$ cat src/rtl/core_imem_port_if.sv
// rtl/core_imem_port_if.sv - S1 fetch and imem bus handshake signals for core_imem_port
interface core_imem_port_if;
    logic        s1_flush;
    logic        s1_req_valid;
    logic        s1_req_ready;
    logic [31:0] s1_req_addr;
    logic        s1_rsp_valid;
    logic        s1_rsp_ready;
    logic [31:0] s1_rsp_instr;
    logic        s1_rsp_fault;
    logic        s1_rsp_misaligned;
    logic        bus_req_valid;
    logic        bus_req_ready;
    logic [31:0] bus_req_addr;
    logic        bus_rsp_valid;
    logic [31:0] bus_rsp_data;
    logic        bus_rsp_err;

    modport slave (
        input  s1_flush, s1_req_valid, s1_req_addr, s1_rsp_ready,
        input  bus_req_ready, bus_rsp_valid, bus_rsp_data, bus_rsp_err,
        output s1_req_ready, s1_rsp_valid, s1_rsp_instr, s1_rsp_fault, s1_rsp_misaligned,
        output bus_req_valid, bus_req_addr
    );

    modport master (
        output s1_flush, s1_req_valid, s1_req_addr, s1_rsp_ready,
        output bus_req_ready, bus_rsp_valid, bus_rsp_data, bus_rsp_err,
        input  s1_req_ready, s1_rsp_valid, s1_rsp_instr, s1_rsp_fault, s1_rsp_misaligned,
        input  bus_req_valid, bus_req_addr
    );
endinterface

$ cat src/rtl/core_imem_port.sv
// rtl/core_imem_port.sv - single-outstanding imem fetch responder for S1 (option: LETC_IMEM_MISALIGN_CHECK_EN)
module core_imem_port #(
    parameter int unsigned TIMEOUT_CYCLES = 255,
    parameter logic [31:0] FAULT_INSTR    = 32'h00000013
) (
    input logic              clk,
    input logic              rst_n,
    core_imem_port_if.slave  imem
);
    localparam logic [2:0] S_IDLE  = 3'd0;
    localparam logic [2:0] S_ISSUE = 3'd1;
    localparam logic [2:0] S_WAIT  = 3'd2;
    localparam logic [2:0] S_RESP  = 3'd3;
    localparam logic [2:0] S_DRAIN = 3'd4;

    localparam logic [16:0] TIMEOUT_LIM = 17'(TIMEOUT_CYCLES);

    logic [2:0]  state;
    logic        kill;
    logic        pend_drain;
    logic [15:0] wait_cnt;
    logic        rsp_valid_q;
    logic [31:0] rsp_instr_q;
    logic        rsp_fault_q;
    logic        rsp_mis_q;
    logic        bus_req_valid_q;
    logic [31:0] bus_req_addr_q;
    logic        req_misaligned;
    logic [16:0] cnt_inc;
    logic        timeout_hit;

`ifdef LETC_IMEM_MISALIGN_CHECK_EN
    assign req_misaligned = (imem.s1_req_addr[1:0] != 2'b00);
`else
    logic unused_addr_lsbs;
    assign unused_addr_lsbs = ^imem.s1_req_addr[1:0];
    assign req_misaligned   = 1'b0;
`endif

    // Fires on the TIMEOUT_CYCLES-th WAIT cycle, so the fault lands right after it.
    assign cnt_inc     = {1'b0, wait_cnt} + 17'd1;
    assign timeout_hit = (TIMEOUT_CYCLES != 0) && (cnt_inc == TIMEOUT_LIM);

    assign imem.s1_req_ready      = (state == S_IDLE);
    assign imem.s1_rsp_valid      = rsp_valid_q;
    assign imem.s1_rsp_instr      = rsp_instr_q;
    assign imem.s1_rsp_fault      = rsp_fault_q;
    assign imem.s1_rsp_misaligned = rsp_mis_q;
    assign imem.bus_req_valid     = bus_req_valid_q;
    assign imem.bus_req_addr      = bus_req_addr_q;

    always_ff @(posedge clk or negedge rst_n) begin
        if (!rst_n) begin
            state           <= S_IDLE;
            kill            <= 1'b0;
            pend_drain      <= 1'b0;
            wait_cnt        <= 16'd0;
            rsp_valid_q     <= 1'b0;
            rsp_instr_q     <= FAULT_INSTR;
            rsp_fault_q     <= 1'b0;
            rsp_mis_q       <= 1'b0;
            bus_req_valid_q <= 1'b0;
            bus_req_addr_q  <= 32'd0;
        end else begin
            case (state)
                S_IDLE: begin
                    if (imem.s1_req_valid && !imem.s1_flush) begin
                        bus_req_addr_q <= {imem.s1_req_addr[31:2], 2'b00};
                        if (req_misaligned) begin
                            rsp_valid_q <= 1'b1;
                            rsp_instr_q <= FAULT_INSTR;
                            rsp_fault_q <= 1'b0;
                            rsp_mis_q   <= 1'b1;
                            state       <= S_RESP;
                        end else begin
                            bus_req_valid_q <= 1'b1;
                            state           <= S_ISSUE;
                        end
                    end
                end
                S_ISSUE: begin
                    if (imem.s1_flush) begin
                        kill <= 1'b1;
                    end
                    // Request is never retracted; a killed one still owes us a response.
                    if (imem.bus_req_ready) begin
                        bus_req_valid_q <= 1'b0;
                        wait_cnt        <= 16'd0;
                        state           <= (kill || imem.s1_flush) ? S_DRAIN : S_WAIT;
                    end
                end
                S_WAIT: begin
                    if (wait_cnt != 16'hFFFF) begin
                        wait_cnt <= wait_cnt + 16'd1;
                    end
                    if (imem.s1_flush) begin
                        state <= imem.bus_rsp_valid ? S_IDLE : S_DRAIN;
                    end else if (imem.bus_rsp_valid) begin
                        rsp_valid_q <= 1'b1;
                        rsp_instr_q <= imem.bus_rsp_err ? FAULT_INSTR : imem.bus_rsp_data;
                        rsp_fault_q <= imem.bus_rsp_err;
                        rsp_mis_q   <= 1'b0;
                        state       <= S_RESP;
                    end else if (timeout_hit) begin
                        rsp_valid_q <= 1'b1;
                        rsp_instr_q <= FAULT_INSTR;
                        rsp_fault_q <= 1'b1;
                        rsp_mis_q   <= 1'b0;
                        pend_drain  <= 1'b1;
                        state       <= S_RESP;
                    end
                end
                S_RESP: begin
                    if (imem.s1_rsp_ready || imem.s1_flush) begin
                        rsp_valid_q <= 1'b0;
                        state       <= pend_drain ? S_DRAIN : S_IDLE;
                    end
                end
                S_DRAIN: begin
                    if (imem.bus_rsp_valid) begin
                        kill       <= 1'b0;
                        pend_drain <= 1'b0;
                        state      <= S_IDLE;
                    end
                end
                default: begin
                    state <= S_IDLE;
                end
            endcase
        end
    end
endmodule

$ cat src/flat_wrapper.sv
// flat-port wrapper written by rule: the top's interface ports become plain ports
module core_imem_port_flat 
#(
    parameter int unsigned TIMEOUT_CYCLES = 255,
    parameter logic [31:0] FAULT_INSTR    = 32'h00000013
)
  (clk, rst_n, imem_s1_flush, imem_s1_req_valid, imem_s1_req_addr, imem_s1_rsp_ready, imem_bus_req_ready, imem_bus_rsp_valid, imem_bus_rsp_data, imem_bus_rsp_err, imem_s1_req_ready, imem_s1_rsp_valid, imem_s1_rsp_instr, imem_s1_rsp_fault, imem_s1_rsp_misaligned, imem_bus_req_valid, imem_bus_req_addr);
  core_imem_port_if imem_i ();
  input logic clk;
  input logic rst_n;
  input wire logic [$bits(imem_i.s1_flush)-1:0] imem_s1_flush;
  input wire logic [$bits(imem_i.s1_req_valid)-1:0] imem_s1_req_valid;
  input wire logic [$bits(imem_i.s1_req_addr)-1:0] imem_s1_req_addr;
  input wire logic [$bits(imem_i.s1_rsp_ready)-1:0] imem_s1_rsp_ready;
  input wire logic [$bits(imem_i.bus_req_ready)-1:0] imem_bus_req_ready;
  input wire logic [$bits(imem_i.bus_rsp_valid)-1:0] imem_bus_rsp_valid;
  input wire logic [$bits(imem_i.bus_rsp_data)-1:0] imem_bus_rsp_data;
  input wire logic [$bits(imem_i.bus_rsp_err)-1:0] imem_bus_rsp_err;
  output wire logic [$bits(imem_i.s1_req_ready)-1:0] imem_s1_req_ready;
  output wire logic [$bits(imem_i.s1_rsp_valid)-1:0] imem_s1_rsp_valid;
  output wire logic [$bits(imem_i.s1_rsp_instr)-1:0] imem_s1_rsp_instr;
  output wire logic [$bits(imem_i.s1_rsp_fault)-1:0] imem_s1_rsp_fault;
  output wire logic [$bits(imem_i.s1_rsp_misaligned)-1:0] imem_s1_rsp_misaligned;
  output wire logic [$bits(imem_i.bus_req_valid)-1:0] imem_bus_req_valid;
  output wire logic [$bits(imem_i.bus_req_addr)-1:0] imem_bus_req_addr;
  assign imem_i.s1_flush = imem_s1_flush;
  assign imem_i.s1_req_valid = imem_s1_req_valid;
  assign imem_i.s1_req_addr = imem_s1_req_addr;
  assign imem_i.s1_rsp_ready = imem_s1_rsp_ready;
  assign imem_i.bus_req_ready = imem_bus_req_ready;
  assign imem_i.bus_rsp_valid = imem_bus_rsp_valid;
  assign imem_i.bus_rsp_data = imem_bus_rsp_data;
  assign imem_i.bus_rsp_err = imem_bus_rsp_err;
  assign imem_s1_req_ready = imem_i.s1_req_ready;
  assign imem_s1_rsp_valid = imem_i.s1_rsp_valid;
  assign imem_s1_rsp_instr = imem_i.s1_rsp_instr;
  assign imem_s1_rsp_fault = imem_i.s1_rsp_fault;
  assign imem_s1_rsp_misaligned = imem_i.s1_rsp_misaligned;
  assign imem_bus_req_valid = imem_i.bus_req_valid;
  assign imem_bus_req_addr = imem_i.bus_req_addr;
  core_imem_port #(.TIMEOUT_CYCLES(TIMEOUT_CYCLES), .FAULT_INSTR(FAULT_INSTR)) u_core (.clk(clk), .rst_n(rst_n), .imem(imem_i));
endmodule
$ cat config.mk
export PLATFORM = asap7
export DESIGN_NAME = core_imem_port_flat
export DESIGN_NICKNAME = d
export VERILOG_FILES = /design/src/rtl/core_imem_port_if.sv /design/src/rtl/core_imem_port.sv /design/src/flat_wrapper.sv
export SDC_FILE = /design/constraint.sdc
export NUM_CORES = 1
export LEC_CHECK = 0
export BUFFER_PORTS_ARGS = -buffer_cell BUFx2_ASAP7_75t_R
export CORE_ASPECT_RATIO = 0.7
export CORE_MARGIN = 3
export CORE_UTILIZATION = 53
export CORNER = WC
export DETAILED_ROUTE_END_ITERATION = 12
export PLACE_DENSITY = 0.82
export REMOVE_ABC_BUFFERS = 1
export SYNTH_ARGS = -nofsm -noshare
export SYNTH_HDL_FRONTEND = slang
export SYNTH_SLANG_ARGS = --single-unit
$ cat constraint.sdc
# times in ps, capacitances in fF
create_clock -name clk -period 730 [get_ports clk]
set_input_delay 73 -clock clk [delete_from_list [all_inputs] [get_ports clk]]
set_output_delay 73 -clock clk [all_outputs]
set_load 2 [all_outputs]
$ cat asap7_excerpts/config.mk
# From asap7/config.mk (excerpt)
# A value set with ?= is a default, which the design's own settings replace.
export DONT_USE_CELLS          = *x1p*_ASAP7* *xp*_ASAP7*
export DONT_USE_CELLS          += SDF* ICG*
export IO_PLACER_H             ?= M4
export IO_PLACER_V             ?= M5
export MIN_ROUTING_LAYER       ?= M2
export MIN_CLK_ROUTING_LAYER   ?= M4
export MAX_ROUTING_LAYER       ?= M7
$ cat asap7_excerpts/tech.lef
# From asap7/lef/asap7_tech_1x_201209.lef (excerpt)
LAYER M1
  TYPE ROUTING ;
  DIRECTION VERTICAL ;
  PITCH 0.036 ;
  WIDTH 0.018 ;
END M1
LAYER M2
  TYPE ROUTING ;
  DIRECTION HORIZONTAL ;
  WIDTH 0.018 ;
  PITCH 0.045 0.036 ;
END M2
LAYER M3
  TYPE ROUTING ;
  DIRECTION VERTICAL ;
  PITCH 0.036 ;
  WIDTH 0.018 ;
END M3
LAYER M4
  TYPE ROUTING ;
  DIRECTION HORIZONTAL ;
  PITCH 0.048 ;
  WIDTH 0.024 ;
END M4
LAYER M5
  TYPE ROUTING ;
  DIRECTION VERTICAL ;
  PITCH 0.048 ;
  WIDTH 0.024 ;
END M5
LAYER M6
  TYPE ROUTING ;
  DIRECTION HORIZONTAL ;
  PITCH 0.064 ;
  WIDTH 0.032 ;
END M6
LAYER M7
  TYPE ROUTING ;
  DIRECTION VERTICAL ;
  PITCH 0.064 ;
  WIDTH 0.032 ;
  TYPE ROUTING ;
  DIRECTION VERTICAL ;
END M7
# From asap7/lef/asap7sc7p5t_28_R_1x_220121a.lef (excerpt)
SITE asap7sc7p5t
  CLASS CORE ;
  SIZE 0.054 BY 0.270 ;
END asap7sc7p5t
$ cat asap7_excerpts/setRC.tcl
# From asap7/setRC.tcl (excerpt)
# kohm/um and fF/um, for estimates until the routed wires are extracted.
set_layer_rc -layer M2 -resistance 4.62311E-02 -capacitance 1.84542E-01
set_layer_rc -layer M3 -resistance 3.63251E-02 -capacitance 1.53955E-01
set_layer_rc -layer M4 -resistance 2.03083E-02 -capacitance 1.89434E-01
set_layer_rc -layer M5 -resistance 1.93005E-02 -capacitance 1.71593E-01
set_layer_rc -layer M6 -resistance 1.18619E-02 -capacitance 1.76146E-01
set_layer_rc -layer M7 -resistance 1.25311E-02 -capacitance 1.47030E-01
set_wire_rc -signal -resistance 3.23151E-02 -capacitance 1.73323E-01
set_wire_rc -clock -resistance 5.13971E-02 -capacitance 1.44549E-01
$ cat asap7_excerpts/cells.lib
/* Parts of the Liberty data used for synthesis and timing (excerpt, values as in the source). It
   holds, for a selection of cell families, the type with the most total area after synthesis of run
   1. It also covers part of the worst setup path after layout of run 1. Delay tables are given for
   some arcs of that path. Where several tables fit an arc's edges, the slowest sets its delay;
   tables that set no delay on this path are left out. Units and nominal conditions, the same in
   each file, are given once. Everything else is left out. */
/* asap7/lib/NLDM/asap7sc7p5t_AO_RVT_SS_nldm_211120.lib.gz */
library (asap7sc7p5t_AO_RVT_SS_nldm_211120) {
  delay_model : table_lookup;
  capacitive_load_unit (1,ff);
  leakage_power_unit : "1pW";
  time_unit : "1ps";
  voltage_unit : "1V";
  nom_temperature : 100;
  nom_voltage : 0.63;
  operating_conditions (PVT_0P63V_100C) {
    process : 1;
    temperature : 100;
    voltage : 0.63;
  }
  lu_table_template (delay_template_7x7_x1) {
    variable_1 : input_net_transition;
    variable_2 : total_output_net_capacitance;
  }
  cell (AO21x1_ASAP7_75t_R) {
    area : 0.08748;
    leakage_power () {
      value : 1595.57;
    }
    pin (Y) {
      direction : output;
      function : "(A1 * A2) + (B)";
      max_capacitance : 46.08;
    }
    pin (A1) {
      direction : input;
      capacitance : 0.514506;
    }
    pin (A2) {
      direction : input;
      capacitance : 0.528252;
    }
    pin (B) {
      direction : input;
      capacitance : 0.529141;
    }
  }
  cell (AO22x1_ASAP7_75t_R) {
    area : 0.13122;
    pin (Y) {
      direction : output;
      function : "(A1 * A2) + (B1 * B2)";
      max_capacitance : 46.08;
      timing () {
        related_pin : "A2";
        timing_sense : positive_unate;
        timing_type : combinational;
        when : "(A1 * !B1 * B2)";
        cell_rise (delay_template_7x7_x1) {
          index_1 ("5, 10, 20, 40, 80, 160, 320");
          index_2 ("0.72, 1.44, 2.88, 5.76, 11.52, 23.04, 46.08");
          values ( \
            "30.9064, 36.6223, 46.6929, 65.5736, 102.618, 176.345, 323.537", \
            "32.487, 38.2541, 48.3358, 67.1651, 104.349, 177.952, 325.234", \
            "35.8307, 41.5199, 51.5977, 70.4978, 107.551, 181.287, 328.484", \
            "42.3269, 48.0296, 58.098, 77.0104, 114.083, 187.835, 335.038", \
            "52.6778, 58.537, 68.7619, 87.7498, 124.839, 198.585, 345.817", \
            "67.1103, 73.2224, 83.6239, 102.693, 140.012, 213.9, 361.009", \
            "86.8421, 93.6259, 104.402, 123.631, 160.815, 234.999, 382.237" \
          );
        }
      }
    }
    pin (A1) {
      direction : input;
      capacitance : 0.347415;
    }
    pin (A2) {
      direction : input;
      capacitance : 0.380679;
    }
    pin (B1) {
      direction : input;
      capacitance : 0.36981;
    }
    pin (B2) {
      direction : input;
      capacitance : 0.395381;
    }
  }
}
/* asap7/lib/NLDM/asap7sc7p5t_INVBUF_RVT_SS_nldm_220122.lib.gz */
library (asap7sc7p5t_INVBUF_RVT_SS_nldm_211120) {
  cell (INVx1_ASAP7_75t_R) {
    area : 0.04374;
    leakage_power () {
      value : 707.158;
    }
    pin (Y) {
      direction : output;
      function : "!A";
      max_capacitance : 46.08;
    }
    pin (A) {
      direction : input;
      capacitance : 0.578766;
    }
  }
}
/* asap7/lib/NLDM/asap7sc7p5t_OA_RVT_SS_nldm_211120.lib.gz */
library (asap7sc7p5t_OA_RVT_SS_nldm_211120) {
  lu_table_template (delay_template_7x7_x1) {
    variable_1 : input_net_transition;
    variable_2 : total_output_net_capacitance;
  }
  cell (OAI21x1_ASAP7_75t_R) {
    area : 0.11664;
    pin (Y) {
      direction : output;
      function : "(!A1 * !A2) + (!B)";
      max_capacitance : 46.08;
      timing () {
        related_pin : "A2";
        timing_sense : negative_unate;
        timing_type : combinational;
        cell_rise (delay_template_7x7_x1) {
          index_1 ("5, 10, 20, 40, 80, 160, 320");
          index_2 ("0.72, 1.44, 2.88, 5.76, 11.52, 23.04, 46.08");
          values ( \
            "15.0176, 19.6374, 28.8024, 47.0691, 83.5024, 156.346, 302.021", \
            "16.3733, 20.9956, 30.1969, 48.4706, 84.9119, 157.78, 303.42", \
            "18.913, 23.5581, 32.7193, 51.0865, 87.5827, 160.341, 305.983", \
            "23.016, 28.2691, 37.8724, 56.1437, 92.663, 165.4, 311.097", \
            "28.5238, 35.1494, 46.5346, 66.335, 102.907, 175.657, 321.127", \
            "35.9965, 44.2445, 58.6975, 82.664, 122.738, 195.824, 341.827", \
            "45.8572, 56.72, 75.1071, 105.351, 154.094, 237.068, 381.341" \
          );
        }
      }
    }
    pin (A1) {
      direction : input;
      capacitance : 1.02824;
    }
    pin (A2) {
      direction : input;
      capacitance : 0.874367;
    }
    pin (B) {
      direction : input;
      capacitance : 1.16756;
    }
  }
}
/* asap7/lib/NLDM/asap7sc7p5t_SEQ_RVT_SS_nldm_220123.lib */
library (asap7sc7p5t_SEQ_RVT_SS_nldm_220123) {
  cell (DFFASRHQNx1_ASAP7_75t_R) {
    area : 0.37908;
    leakage_power () {
      value : 4004.39;
    }
    pin (QN) {
      direction : output;
      function : "IQN";
      max_capacitance : 46.08;
    }
    pin (CLK) {
      direction : input;
      capacitance : 0.433982;
    }
    pin (D) {
      direction : input;
      capacitance : 0.527811;
    }
    pin (RESETN) {
      direction : input;
      capacitance : 0.704025;
    }
    pin (SETN) {
      direction : input;
      capacitance : 1.02641;
    }
    ff (IQN,IQNN) {
      clear : "!SETN";
      clocked_on : "CLK";
      next_state : "!D";
      preset : "!RESETN";
    }
  }
}
Use of the excerpt's cells after synthesis of run 1
Instances and area: DFFASRHQNx1 (count 86, total area 32.601 um^2); AO21x1 (count 45, total area 3.937 um^2); INVx1 (count 85, total area 3.718 um^2); OAI21x1 (count 20, total area 2.333 um^2); AO22x1 (count 4, total area 0.525 um^2); other types (25) (count 173, total area 17.758 um^2); total (count 413, total area 60.872 um^2).

Worst setup path after layout of run 1, arc by arc
Extracted parasitics: loads include the wires, and delays are computed at the effective capacitance, not at the whole load.

Kind: register -> register. Launch clock arrival: 92.4 ps.

Arc by arc: DFFASRHQNx1 (arc CLK->QN, edge in and out rise->fall, input wire delay 0.0 ps, input transition 36.3 ps, output load 6.49 fF, cell delay 139.5 ps); OR4x1 (arc A->Y, edge in and out fall->fall, input wire delay 0.5 ps, input transition 95.9 ps, output load 3.11 fF, cell delay 88.1 ps); OR3x1 (arc B->Y, edge in and out fall->fall, input wire delay 0.2 ps, input transition 48.7 ps, output load 7.62 fF, cell delay 90.7 ps); OA21x2 (arc A2->Y, edge in and out fall->fall, input wire delay 0.7 ps, input transition 89.8 ps, output load 1.15 fF, cell delay 57.4 ps); OA221x2 (arc B1->Y, edge in and out fall->fall, input wire delay 0.1 ps, input transition 18.7 ps, output load 2.52 fF, cell delay 55.5 ps); OAI21x1 (arc A2->Y, edge in and out fall->rise, input wire delay 0.4 ps, input transition 27.4 ps, output load 0.75 fF, cell delay 20.6 ps); BUFx3 (arc A->Y, edge in and out rise->rise, input wire delay 0.1 ps, input transition 26.4 ps, output load 24.61 fF, cell delay 75.6 ps); AO22x1 (arc A2->Y, edge in and out rise->rise, input wire delay 12.6 ps, input transition 137.0 ps, output load 0.72 fF, cell delay 63.0 ps).

Arrival: 697.5 ps. Data required time: 797.8 ps. Path slack: 100.3 ps.

==> impl_metrics.yaml, run 1 <==
clock_tree:
  numCtsBuffers: 9
  root_buffer: "BUFx4"
  cts.clk_slew.worst_paths_ps: 39
  htreeDepth: 3
  cts_tree: "built"
  clock_sinks: 86
  cts_setup_buffers: 0
  cts.path.max_buffers: 2
  clock_latency_ps: 95
grt:
  grt_max_degree: 61
  grt_pass1_wl_mm: 2.34
  busiest_layer: "M2"
  m2_usage_pct: 14.1
  track_usage_pct: 6.49
  grt_use_m4_pct: 3.40
  grt_remaining_overflow: 0
  grt_pass1_vias: 4245
  globalRoutem3Util_pct: 11.7
floorplanning:
  core-area_um2: 110
  start_util_pct: 55.3
  io_pins: 141
  rows: 32
  die_area_um2: 281
  die_w_um: 18.8
  fp.dieH_um: 15.0
pwr:
  power_density_mw_per_mm2: 5030
  leakagePower_nw: 792
  ir_drop_uv: 1940
critical_path:
  path_class: "reg2reg"
  cpLargestDelayFamily: "compound AO/OA/AOI/OAI gates"
  cp_slowest_stage_delay_ps: 140
  cp_num_buf_inv: 1
  path_cells: "OR4x1 > OR3x1 > OA21x2 > OA221x2 > OAI21x1 > BUFx3 > AO22x1"
  end_kind: "flip-flop"
  critPathRequiredTime_ps: 798
  start_kind: "flip-flop"
  path_max_fanout: 34
  crit_arrival_ps: 697
  crit_path_top_delay_cell: "DFFASRHQNx1"
synthesis:
  netlist_area_um2: 60.9
  syn_inst: 413
  synth_warnings: 1
  ys_ff_latch: 86
  synth.distinct_cells: 30
  syn_avg_cell_area_um2: 0.147
  synth_seq_area_share_pct: 53.6
route:
  wl_m2_um: 562
  drtAntennaViolNets: 0
  vias: 4796
  drc_errors: 0
  via_per_inst: 6.46
  drt_first_pass_iters: 4
  wl_m3_um: 693
  wl_per_cell_um: 2.15
  dr_wl_m4_um: 217
  initialDrtViolationCount: 91
  wirelength_mm: 1.59
timing:
  setup_tns_ps: 0
  fin_crit_sh_pct: 86.3
  period_minus_slack_ps: 630
  relSlewSlack_pct: 22.5
  worst_slew_pin_slew_ps: 248
  finalClockSkew_ps: 8.05
  rsz0062_at_grt: "false"
  setup_viol: 0
  drv_slew: 0
  finalWorstSetupSlack_ps: 100
  final_hold_viol_count: 0
  max_freq_mhz: 1590
run:
  max_cap_violations: 0
place:
  place_ws_ps: 114
  place_congestion: 0.541
  hpwl_mm: 1.20
  io_buffers: 135
  placed_cells: 673
final_layout:
  nets: 745
  layout.cells.non_filler: 742
  diodes: 0
  area_delta_synth_final_pct: 31.5
  layout-drive-gt1-share_pct: 38.9
worst_hold_path:
  worstHoldPathType: "in2reg"
status:
  outcome: "finished clean"
[metrics by stage]
step | cell area, um2 | hold WS, ps | total power, W | util (%)
final | 80.1 | 2.75 | 0.000403 | 72.7
after global routing | 80.1 | -0.425 | 0.000420 | 72.7
after CTS | 77.8 | 0.0430 | 0.000402 | 70.7
after detailed placement | 74.2 | 83.0 | 0.000335 | 67.4
after global placement | 74.2 | 82.7 | 0.000332 | 67.4
after floorplan | 62.0 | 30.2 | 0.000276 | -
[sequential cells by signal, summed over array words and instances (netlist names)]
signal                     cells
u_core.imem.bus_req_valid      1
u_core.kill                    1
u_core.imem.s1_rsp_instr      32
u_core.imem.bus_req_addr      30
u_core.wait_cnt               16
u_core.state                   3
u_core.pend_drain              1
u_core.imem.s1_rsp_valid       1
u_core.imem.s1_rsp_fault       1
[where the power goes]
group          total (W)  internal [W]  switching, W
sequential      0.000162      0.000137     0.0000246
combinational   0.000175     0.0000867     0.0000875
clock          0.0000666     0.0000280     0.0000386
total           0.000403      0.000252      0.000151
[tightest hold or removal path, stage by stage]
cell	delay, ps
BUFx2	23
INVx1	13
AOI22x1	15
[cells in the mapped netlist]
master | count | share of area (%)
OA221x2 | 1 | 0.38
AO32x1 | 3 | 0.57
BUFx6f | 2 | 0.48
OR2x2 | 5 | 0.72
BUFx4f | 4 | 0.77
AOI21x1 | 2 | 0.38
NAND2x1 | 3 | 0.43
AND4x1 | 3 | 0.50
AO22x1 | 4 | 0.86
TIELOx1 | 1 | 0.072
DFFASRHQNx1 | 86 | 54
OA211x2 | 3 | 0.57
AND2x2 | 5 | 0.72
AOI22x1 | 3 | 0.72
BUFx3 | 2 | 0.29
TIEHIx1 | 1 | 0.072
AO211x2 | 1 | 0.38
AO21x1 | 45 | 6.5
OA31x2 | 2 | 0.72
OA21x2 | 12 | 2.0
NOR2x1 | 36 | 5.2
AND5x1 | 2 | 0.38
OR3x1 | 13 | 1.9
OR4x1 | 4 | 0.67
OAI21x1 | 20 | 3.8
AND3x1 | 15 | 2.2
INVx1 | 85 | 6.1
NOR3x1 | 1 | 0.26
BUFx2 | 24 | 2.9
AO22x2 | 25 | 6.0
[what timing repair did]
| action | CTS | global route |
|---|---|---|
| hold buffers | 22 | 31 |
| gates resized for setup | 0 | 0 |
| endpoints found under the hold margin | 50 | 31 |
[layer usage]
layer  vias to the layer above  share of wire, %
M1                        1770                 -
M2                        2542                35
M3                         395                43
M4                          87                14
M5                           2               7.4
M6                           0              0.13
M7                           -                 0
[cells by family after synthesis]
logic type | Yosys count | synth area share (%)
compound gates | 121 | 22.9
buf+inv | 117 | 10.5
flops | 86 | 53.6
other cells | 2 | 0.144
simple gates | 87 | 12.9
[area by class of cell]
cell class / instances / area [um2]
multi-input cells: 208 / 21.8
well taps: 64 / 1.87
flip-flops and latches: 86 / 32.6
clock buffers: 11 / 1.27
tie cells: 89 / 3.89
clock inverters: 5 / 0.700
repair buffers: 194 / 14.2
inverters: 85 / 3.72
fillers: 532 / 30.0
[placed cells by master, fill, tap and decap left out, drive strengths merged]
master and n:
BUF 205, INV 89, DFFASRHQN 86, TIEHI 86, AO21 45, NOR2 36, AO22 29, OAI21 20
AND3 15, OR3 13, OA21 12, OR2 5, AND2 5, OR4 4, AOI22 3, OA211 3
NAND2 3, AO32 3, AND4 3, TIELO 3, OA31 2, AND5 2, AOI21 2, NOR3 1
OA221 1, AO211 1, CKINVDC 1
[final timing paths]
check / start / to / slack (ps) / depth (start not counted)
worst max register to register: u_core.wait_cnt[4] / u_core.imem.s1_rsp_instr[16] / 100 / 7
worst min-delay path: imem_bus_rsp_data[1] / u_core.imem.s1_rsp_instr[1] / 3 / 3
worst min register to register: u_core.imem.bus_req_valid / u_core.imem.bus_req_valid / 82 / 1
worst max-delay path: u_core.wait_cnt[4] / u_core.imem.s1_rsp_instr[16] / 100 / 7
min in group asynchronous: rst_n / u_core.imem.s1_rsp_instr[14] / 11 / 2
max in group asynchronous: rst_n / u_core.imem.bus_req_addr[8] / 501 / 3
(Power assumes the default switching activity.)
==> run 2: changes to the inputs <==
--- a/config.mk
+++ b/config.mk
@@ -6,10 +6,11 @@
 export NUM_CORES = 1
 export LEC_CHECK = 0
 export BUFFER_PORTS_ARGS = -buffer_cell BUFx2_ASAP7_75t_R
-export CORE_ASPECT_RATIO = 0.7
+export CORE_ASPECT_RATIO = 1.1
 export CORE_MARGIN = 3
 export CORE_UTILIZATION = 53
 export CORNER = WC
+export CTS_CLUSTER_DIAMETER = 8
 export DETAILED_ROUTE_END_ITERATION = 12
 export PLACE_DENSITY = 0.82
 export REMOVE_ABC_BUFFERS = 1
==> run 2 against run 1 <==
Largest power group unchanged. Setup slack worse by 35 ps. Worst hold slack improved by 3.1 ps. Largest cell class unchanged. Register-to-register slack got worse by 35 ps. Combinational power barely moved.
==> impl_metrics.yaml, run 2 (same netlist as run 1, synthesis figures left out) <==
route:
  drt_first_pass_iters: 3
  via_per_inst: 6.32
  dr_wl_m4_um: 234
  drc_errors: 0
  vias: 4731
  wl_m3_um: 681
  drtAntennaViolNets: 0
  wirelength_mm: 1.59
  initialDrtViolationCount: 113
  wl_per_cell_um: 2.13
  wl_m2_um: 534
clock_tree:
  clock_sinks: 86
  htreeDepth: 3
  cts_setup_buffers: 0
  cts_tree: "built"
  clock_latency_ps: 93
  cts.clk_slew.worst_paths_ps: 38
  numCtsBuffers: 9
  root_buffer: "BUFx4"
  cts.path.max_buffers: 2
pwr:
  swShare_pct: 36.5
  leakagePower_nw: 792
  intPower_w: 0.000256
  power_density_mw_per_mm2: 5080
  comb_power_share_pct: 43.2
  clkPwrFrac_pct: 17.2
  p_switching_w: 0.000148
  ir_drop_uv: 2700
  seq_power_share_pct: 39.7
timing:
  fin_crit_sh_pct: 91.1
  max_freq_mhz: 1500
  relSlewSlack_pct: 32.6
  setup_viol: 0
  rsz0062_at_grt: "false"
  drv_slew: 0
  setup_tns_ps: 0
  period_minus_slack_ps: 665
  hold_ws_ps: 5.83
  final_hold_viol_count: 0
  worst_slew_pin_slew_ps: 216
  finalClockSkew_ps: 6.39
final_layout:
  layout-drive-gt1-share_pct: 38.0
  register_area_um2: 32.6
  diodes: 0
  nFillCells: 508
  final_cell_mix: "BUFx2, DFFASRHQNx1, TIEHIx1"
  final_common_cell: "BUFx2"
  nets: 735
  multiInputGateArea_um2: 21.8
  largest_reg_flops: 32
  area_delta_synth_final_pct: 31.0
floorplanning:
  io_pins: 141
  die_area_um2: 280
  fp.dieH_um: 17.2
  start_util_pct: 55.5
  core-area_um2: 110
  rows: 40
  die_w_um: 16.2
critical_path:
  path_cells: "OR4x1 > BUFx2 > OR2x2 > AND5x1 > OA221x2 > OAI21x1 > BUFx3 > AO22x2"
  crit_path_top_delay_cell: "DFFASRHQNx1"
  crit_start: "u_core.wait_cnt[1]"
  cpLargestDelayFamily: "compound AO/OA/AOI/OAI gates"
  r2r_start: "u_core.wait_cnt[1]"
  rr_endpoint: "u_core.imem.s1_rsp_instr[29]"
  cp_slowest_stage_delay_ps: 134
  path_class: "reg2reg"
  cp.depth: 8
  end_kind: "flip-flop"
  path_max_fanout: 21
  worstSetupEndpoint: "u_core.imem.s1_rsp_instr[29]"
  r2r_slack_ps: 65
  ff2ff_path_depth: 8
  crit_arrival_ps: 728
  critPathRequiredTime_ps: 794
  cp_num_buf_inv: 2
  start_kind: "flip-flop"
place:
  hpwl_mm: 1.22
  place_congestion: 0.552
  io_buffers: 135
grt:
  grt_remaining_overflow: 0
  grt_pass1_vias: 4013
  track_usage_pct: 6.52
  grt_pass1_wl_mm: 2.34
  grt_max_degree: 61
worst_hold_path:
  worstHoldPathType: "in2reg"
  min_from: "imem_bus_rsp_data[1]"
status:
  outcome: "finished clean"
run:
  max_cap_violations: 0
==> run 2: changes by cell type in the layout (fill, tap and decap cells not counted), sizes merged <==
| cell | previous run | this run |
|---|---|---|
| INV | 89 | 88 |
| CKINVDC | 1 | 0 |
| BUF | 205 | 197 |
==> run 2: power by group through the flow <==
stage,clock [W],combinational (W),sequential [W]
6_report,0.0000696,0.000175,0.000161
2_1_floorplan,0,0.000115,0.000162
4_1_cts,0.0000704,0.000174,0.000161
3_5_place_dp,0,0.000173,0.000163
5_1_grt,0.0000742,0.000185,0.000163
3_3_place_gp,0,0.000171,0.000163
==> run 2: stage by stage <==
stage / instance area (um2) / setup WS [ps] / std cells / util [%] / total power [W]
final: 79.8 / 65.2 / 748 / 72.8 / 0.000405
after global routing: 79.8 / 50.1 / 748 / 72.8 / 0.000422
after CTS: 77.1 / 71.4 / 712 / 70.4 / 0.000405
after detailed placement: 75.0 / 78.7 / 692 / 68.4 / 0.000336
after global placement: 75.0 / 90.0 / 692 / 68.4 / 0.000333
after floorplan: 62.0 / 37.4 / 468 / - / 0.000276
==> run 2: tightest hold or removal path: stages <==
cell and delay (ps):
BUFx2 23, INVx1 12, AOI22x1 15
==> run 2: area by class of cell <==
class / instances / area share (%)
clock buffers: 13 / 1.97
clock inverters: 3 / 0.366
inverters: 85 / 4.66
multi-input cells: 208 / 27.3
flip-flops and latches: 86 / 40.9
well taps: 80 / 2.92
tie cells: 89 / 4.88
repair buffers: 184 / 17.0
==> run 2: how the worst min path moves through the flow <==
| stage | to | slack, ps | cells after the start |
|---|---|---|---|
| 6_report | u_core.imem.s1_rsp_instr[1] | 6 | 3 |
| 5_1_grt | u_core.imem.bus_req_addr[23] | 0.2 | 2 |
| 4_1_cts | u_core.imem.s1_rsp_instr[23] | 0.04 | 2 |
| 3_5_place_dp | u_core.imem.s1_rsp_instr[1] | 84 | 1 |
| 3_3_place_gp | u_core.imem.bus_req_valid | 82 | 1 |
| 2_1_floorplan | u_core.imem.s1_rsp_instr[0] | 30 | 0 |
==> run 2: repair_timing <==
action	4_1_cts	5_1_grt
gates resized for setup	0	0
hold endpoints to repair	4	36
hold buffers	4	36
==> run 2: routing by layer <==
metal  GRT usage (%)  part of all wire, %  vias up
M7                 0                    0        -
M6                 0                    0        0
M5              3.86                  8.7        0
M4              3.68                   15       96
M3              10.8                   43      374
M2              14.2                   34     2511
M1                 -                    -     1750
==> run 3: changes to the inputs <==
--- a/config.mk
+++ b/config.mk
@@ -6,13 +6,15 @@
 export NUM_CORES = 1
 export LEC_CHECK = 0
 export BUFFER_PORTS_ARGS = -buffer_cell BUFx2_ASAP7_75t_R
+export CELL_PAD_IN_SITES_DETAIL_PLACEMENT = 2
+export CELL_PAD_IN_SITES_GLOBAL_PLACEMENT = 2
 export CORE_ASPECT_RATIO = 1.1
 export CORE_MARGIN = 3
-export CORE_UTILIZATION = 53
+export CORE_UTILIZATION = 34
 export CORNER = WC
 export CTS_CLUSTER_DIAMETER = 8
 export DETAILED_ROUTE_END_ITERATION = 12
-export PLACE_DENSITY = 0.82
+export PLACE_DENSITY_LB_ADDON = 0.1
 export REMOVE_ABC_BUFFERS = 1
 export SYNTH_ARGS = -nofsm -noshare
 export SYNTH_HDL_FRONTEND = slang
==> run 3 against run 2 <==
Largest cell class unchanged. Power is 1.7% higher. Register-to-register slack improved by 45 ps. Clock skew is 0.31 ps lower. Worst hold slack improved by 0.53 ps.
==> impl_metrics.yaml, run 3 (same netlist as run 1, synthesis figures left out) <==
timing:
  finalClockSkew_ps: 6.08
  setup_viol: 0
  drv_slew: 0
  rsz0062_at_grt: "false"
  final_hold_viol_count: 0
  setup_tns_ps: 0
  worst_slew_pin_slew_ps: 269
  fin_crit_sh_pct: 84.9
  period_minus_slack_ps: 619
  max_freq_mhz: 1610
  relSlewSlack_pct: 16.0
grt:
  grt_pass1_vias: 4797
  grt_max_degree: 67
  grt_use_m4_pct: 2.78
  grt_pass1_wl_mm: 2.78
  busiest_layer: "M3"
  m2_usage_pct: 11.3
  globalRoutem3Util_pct: 11.9
  track_usage_pct: 5.92
  grt_remaining_overflow: 0
final_layout:
  final_common_cell: "BUFx2"
  stdcell_area_um2: 81.9
  layout.cells.non_filler: 791
  largest_reg_flops: 32
  final_cell_mix: "BUFx2, DFFASRHQNx1, TIEHIx1"
  layout-drive-gt1-share_pct: 39.9
  area_delta_synth_final_pct: 34.5
  diodes: 0
  nets: 756
critical_path:
  ff2ff_path_depth: 7
  cpLargestDelayFamily: "compound AO/OA/AOI/OAI gates"
  cp_num_buf_inv: 1
  rr_endpoint: "u_core.imem.s1_rsp_instr[13]"
  critPathRequiredTime_ps: 799
  end_kind: "flip-flop"
  worstSetupEndpoint: "u_core.imem.s1_rsp_instr[13]"
  path_cells: "OR4x1 > OR3x1 > OA21x2 > OA221x2 > OAI21x1 > BUFx3 > AO22x2"
  cp.depth: 7
  r2r_start: "u_core.wait_cnt[5]"
  path_class: "reg2reg"
  crit_path_top_delay_cell: "DFFASRHQNx1"
  cp_slowest_stage_delay_ps: 124
  crit_start: "u_core.wait_cnt[5]"
  crit_arrival_ps: 688
  r2r_slack_ps: 111
  start_kind: "flip-flop"
  path_max_fanout: 34
floorplanning:
  die_w_um: 18.8
  core-area_um2: 175
  start_util_pct: 34.8
  fp.dieH_um: 20.0
  io_pins: 141
  rows: 51
  die_area_um2: 376
place:
  placed_area_um2: 75.5
  placed_cells: 714
  place_congestion: 0.541
  io_buffers: 135
  hpwl_mm: 1.37
clock_tree:
  cts_tree: "built"
  root_buffer: "BUFx4"
  cts.path.max_buffers: 2
  clock_sinks: 86
  clock_latency_ps: 95
  htreeDepth: 3
  numCtsBuffers: 9
  cts-resized-gates: 0
  cts.clk_slew.worst_paths_ps: 38
route:
  initialDrtViolationCount: 120
  wl_per_cell_um: 2.39
  drtAntennaViolNets: 0
  vias: 4812
  drt_first_pass_iters: 4
  via_per_inst: 6.08
  wirelength_mm: 1.89
  drc_errors: 0
worst_hold_path:
  min_path_cells: 2
  worstHoldPathType: "in2reg"
pwr:
  ir_drop_uv: 1110
  p_total_w: 0.000412
  leakagePower_nw: 807
  power_density_mw_per_mm2: 5030
run:
  max_cap_violations: 0
status:
  outcome: "finished clean"
run 3: changes by cell type in the layout (fill, tap and decap cells not counted):
cell,delta
BUFx2,+21
BUFx3,+2
BUFx5,-1
BUFx6f,-1
INVx4,+1
INVx5,-2
INVx6,+1
run 3: cell type report:
cell class | count | area [um2]
fillers | 1228 | 92.9
flip-flops and latches | 86 | 32.6
multi-input cells | 208 | 21.8
repair buffers | 205 | 15.0
tie cells | 89 | 3.89
inverters | 85 | 3.72
well taps | 102 | 2.97
clock buffers | 13 | 1.57
clock inverters | 3 | 0.292
run 3: power breakdown:
| part | internal [W] | total (W) | switching (W) |
|---|---|---|---|
| combinational | 0.0000878 | 0.000180 | 0.0000911 |
| sequential | 0.000137 | 0.000161 | 0.0000238 |
| clock | 0.0000329 | 0.0000714 | 0.0000385 |
run 3: per-layer routing:
| metal | part of all wire [%] | wire length [um] | vias up |
|---|---|---|---|
| M7 | 0 | 0 | - |
| M6 | 0 | 0 | 0 |
| M5 | 7.0 | 132 | 0 |
| M4 | 8.7 | 165 | 92 |
| M3 | 48 | 900 | 242 |
| M2 | 37 | 696 | 2686 |
| M1 | - | - | 1792 |
run 3: what timing repair did:
item	CTS	global route
setup buffers	0	0
hold buffers	52	9
endpoints found under the hold margin	52	9
run 3: how the worst min path moves through the flow:
stage,start,end,slack [ps]
2_1_floorplan,rst_n,u_core.imem.s1_rsp_instr[0],30
3_3_place_gp,u_core.imem.bus_req_valid,u_core.imem.bus_req_valid,82
3_5_place_dp,u_core.imem.bus_req_valid,u_core.imem.bus_req_valid,85
4_1_cts,imem_s1_req_addr[7],u_core.imem.bus_req_addr[7],0.06
5_1_grt,imem_s1_req_addr[9],u_core.imem.bus_req_addr[9],0.3
6_report,imem_s1_req_addr[9],u_core.imem.bus_req_addr[9],6
run 3: through the flow:
stage	worst slack, ps	utilization [%]	hold WS, ps
after global placement	130	43.2	82.4
after CTS	118	46.5	0.0606
after floorplan	37.4	-	30.2
after global routing	92.2	46.8	0.276
after detailed placement	121	43.2	84.5
final	111	46.8	6.36
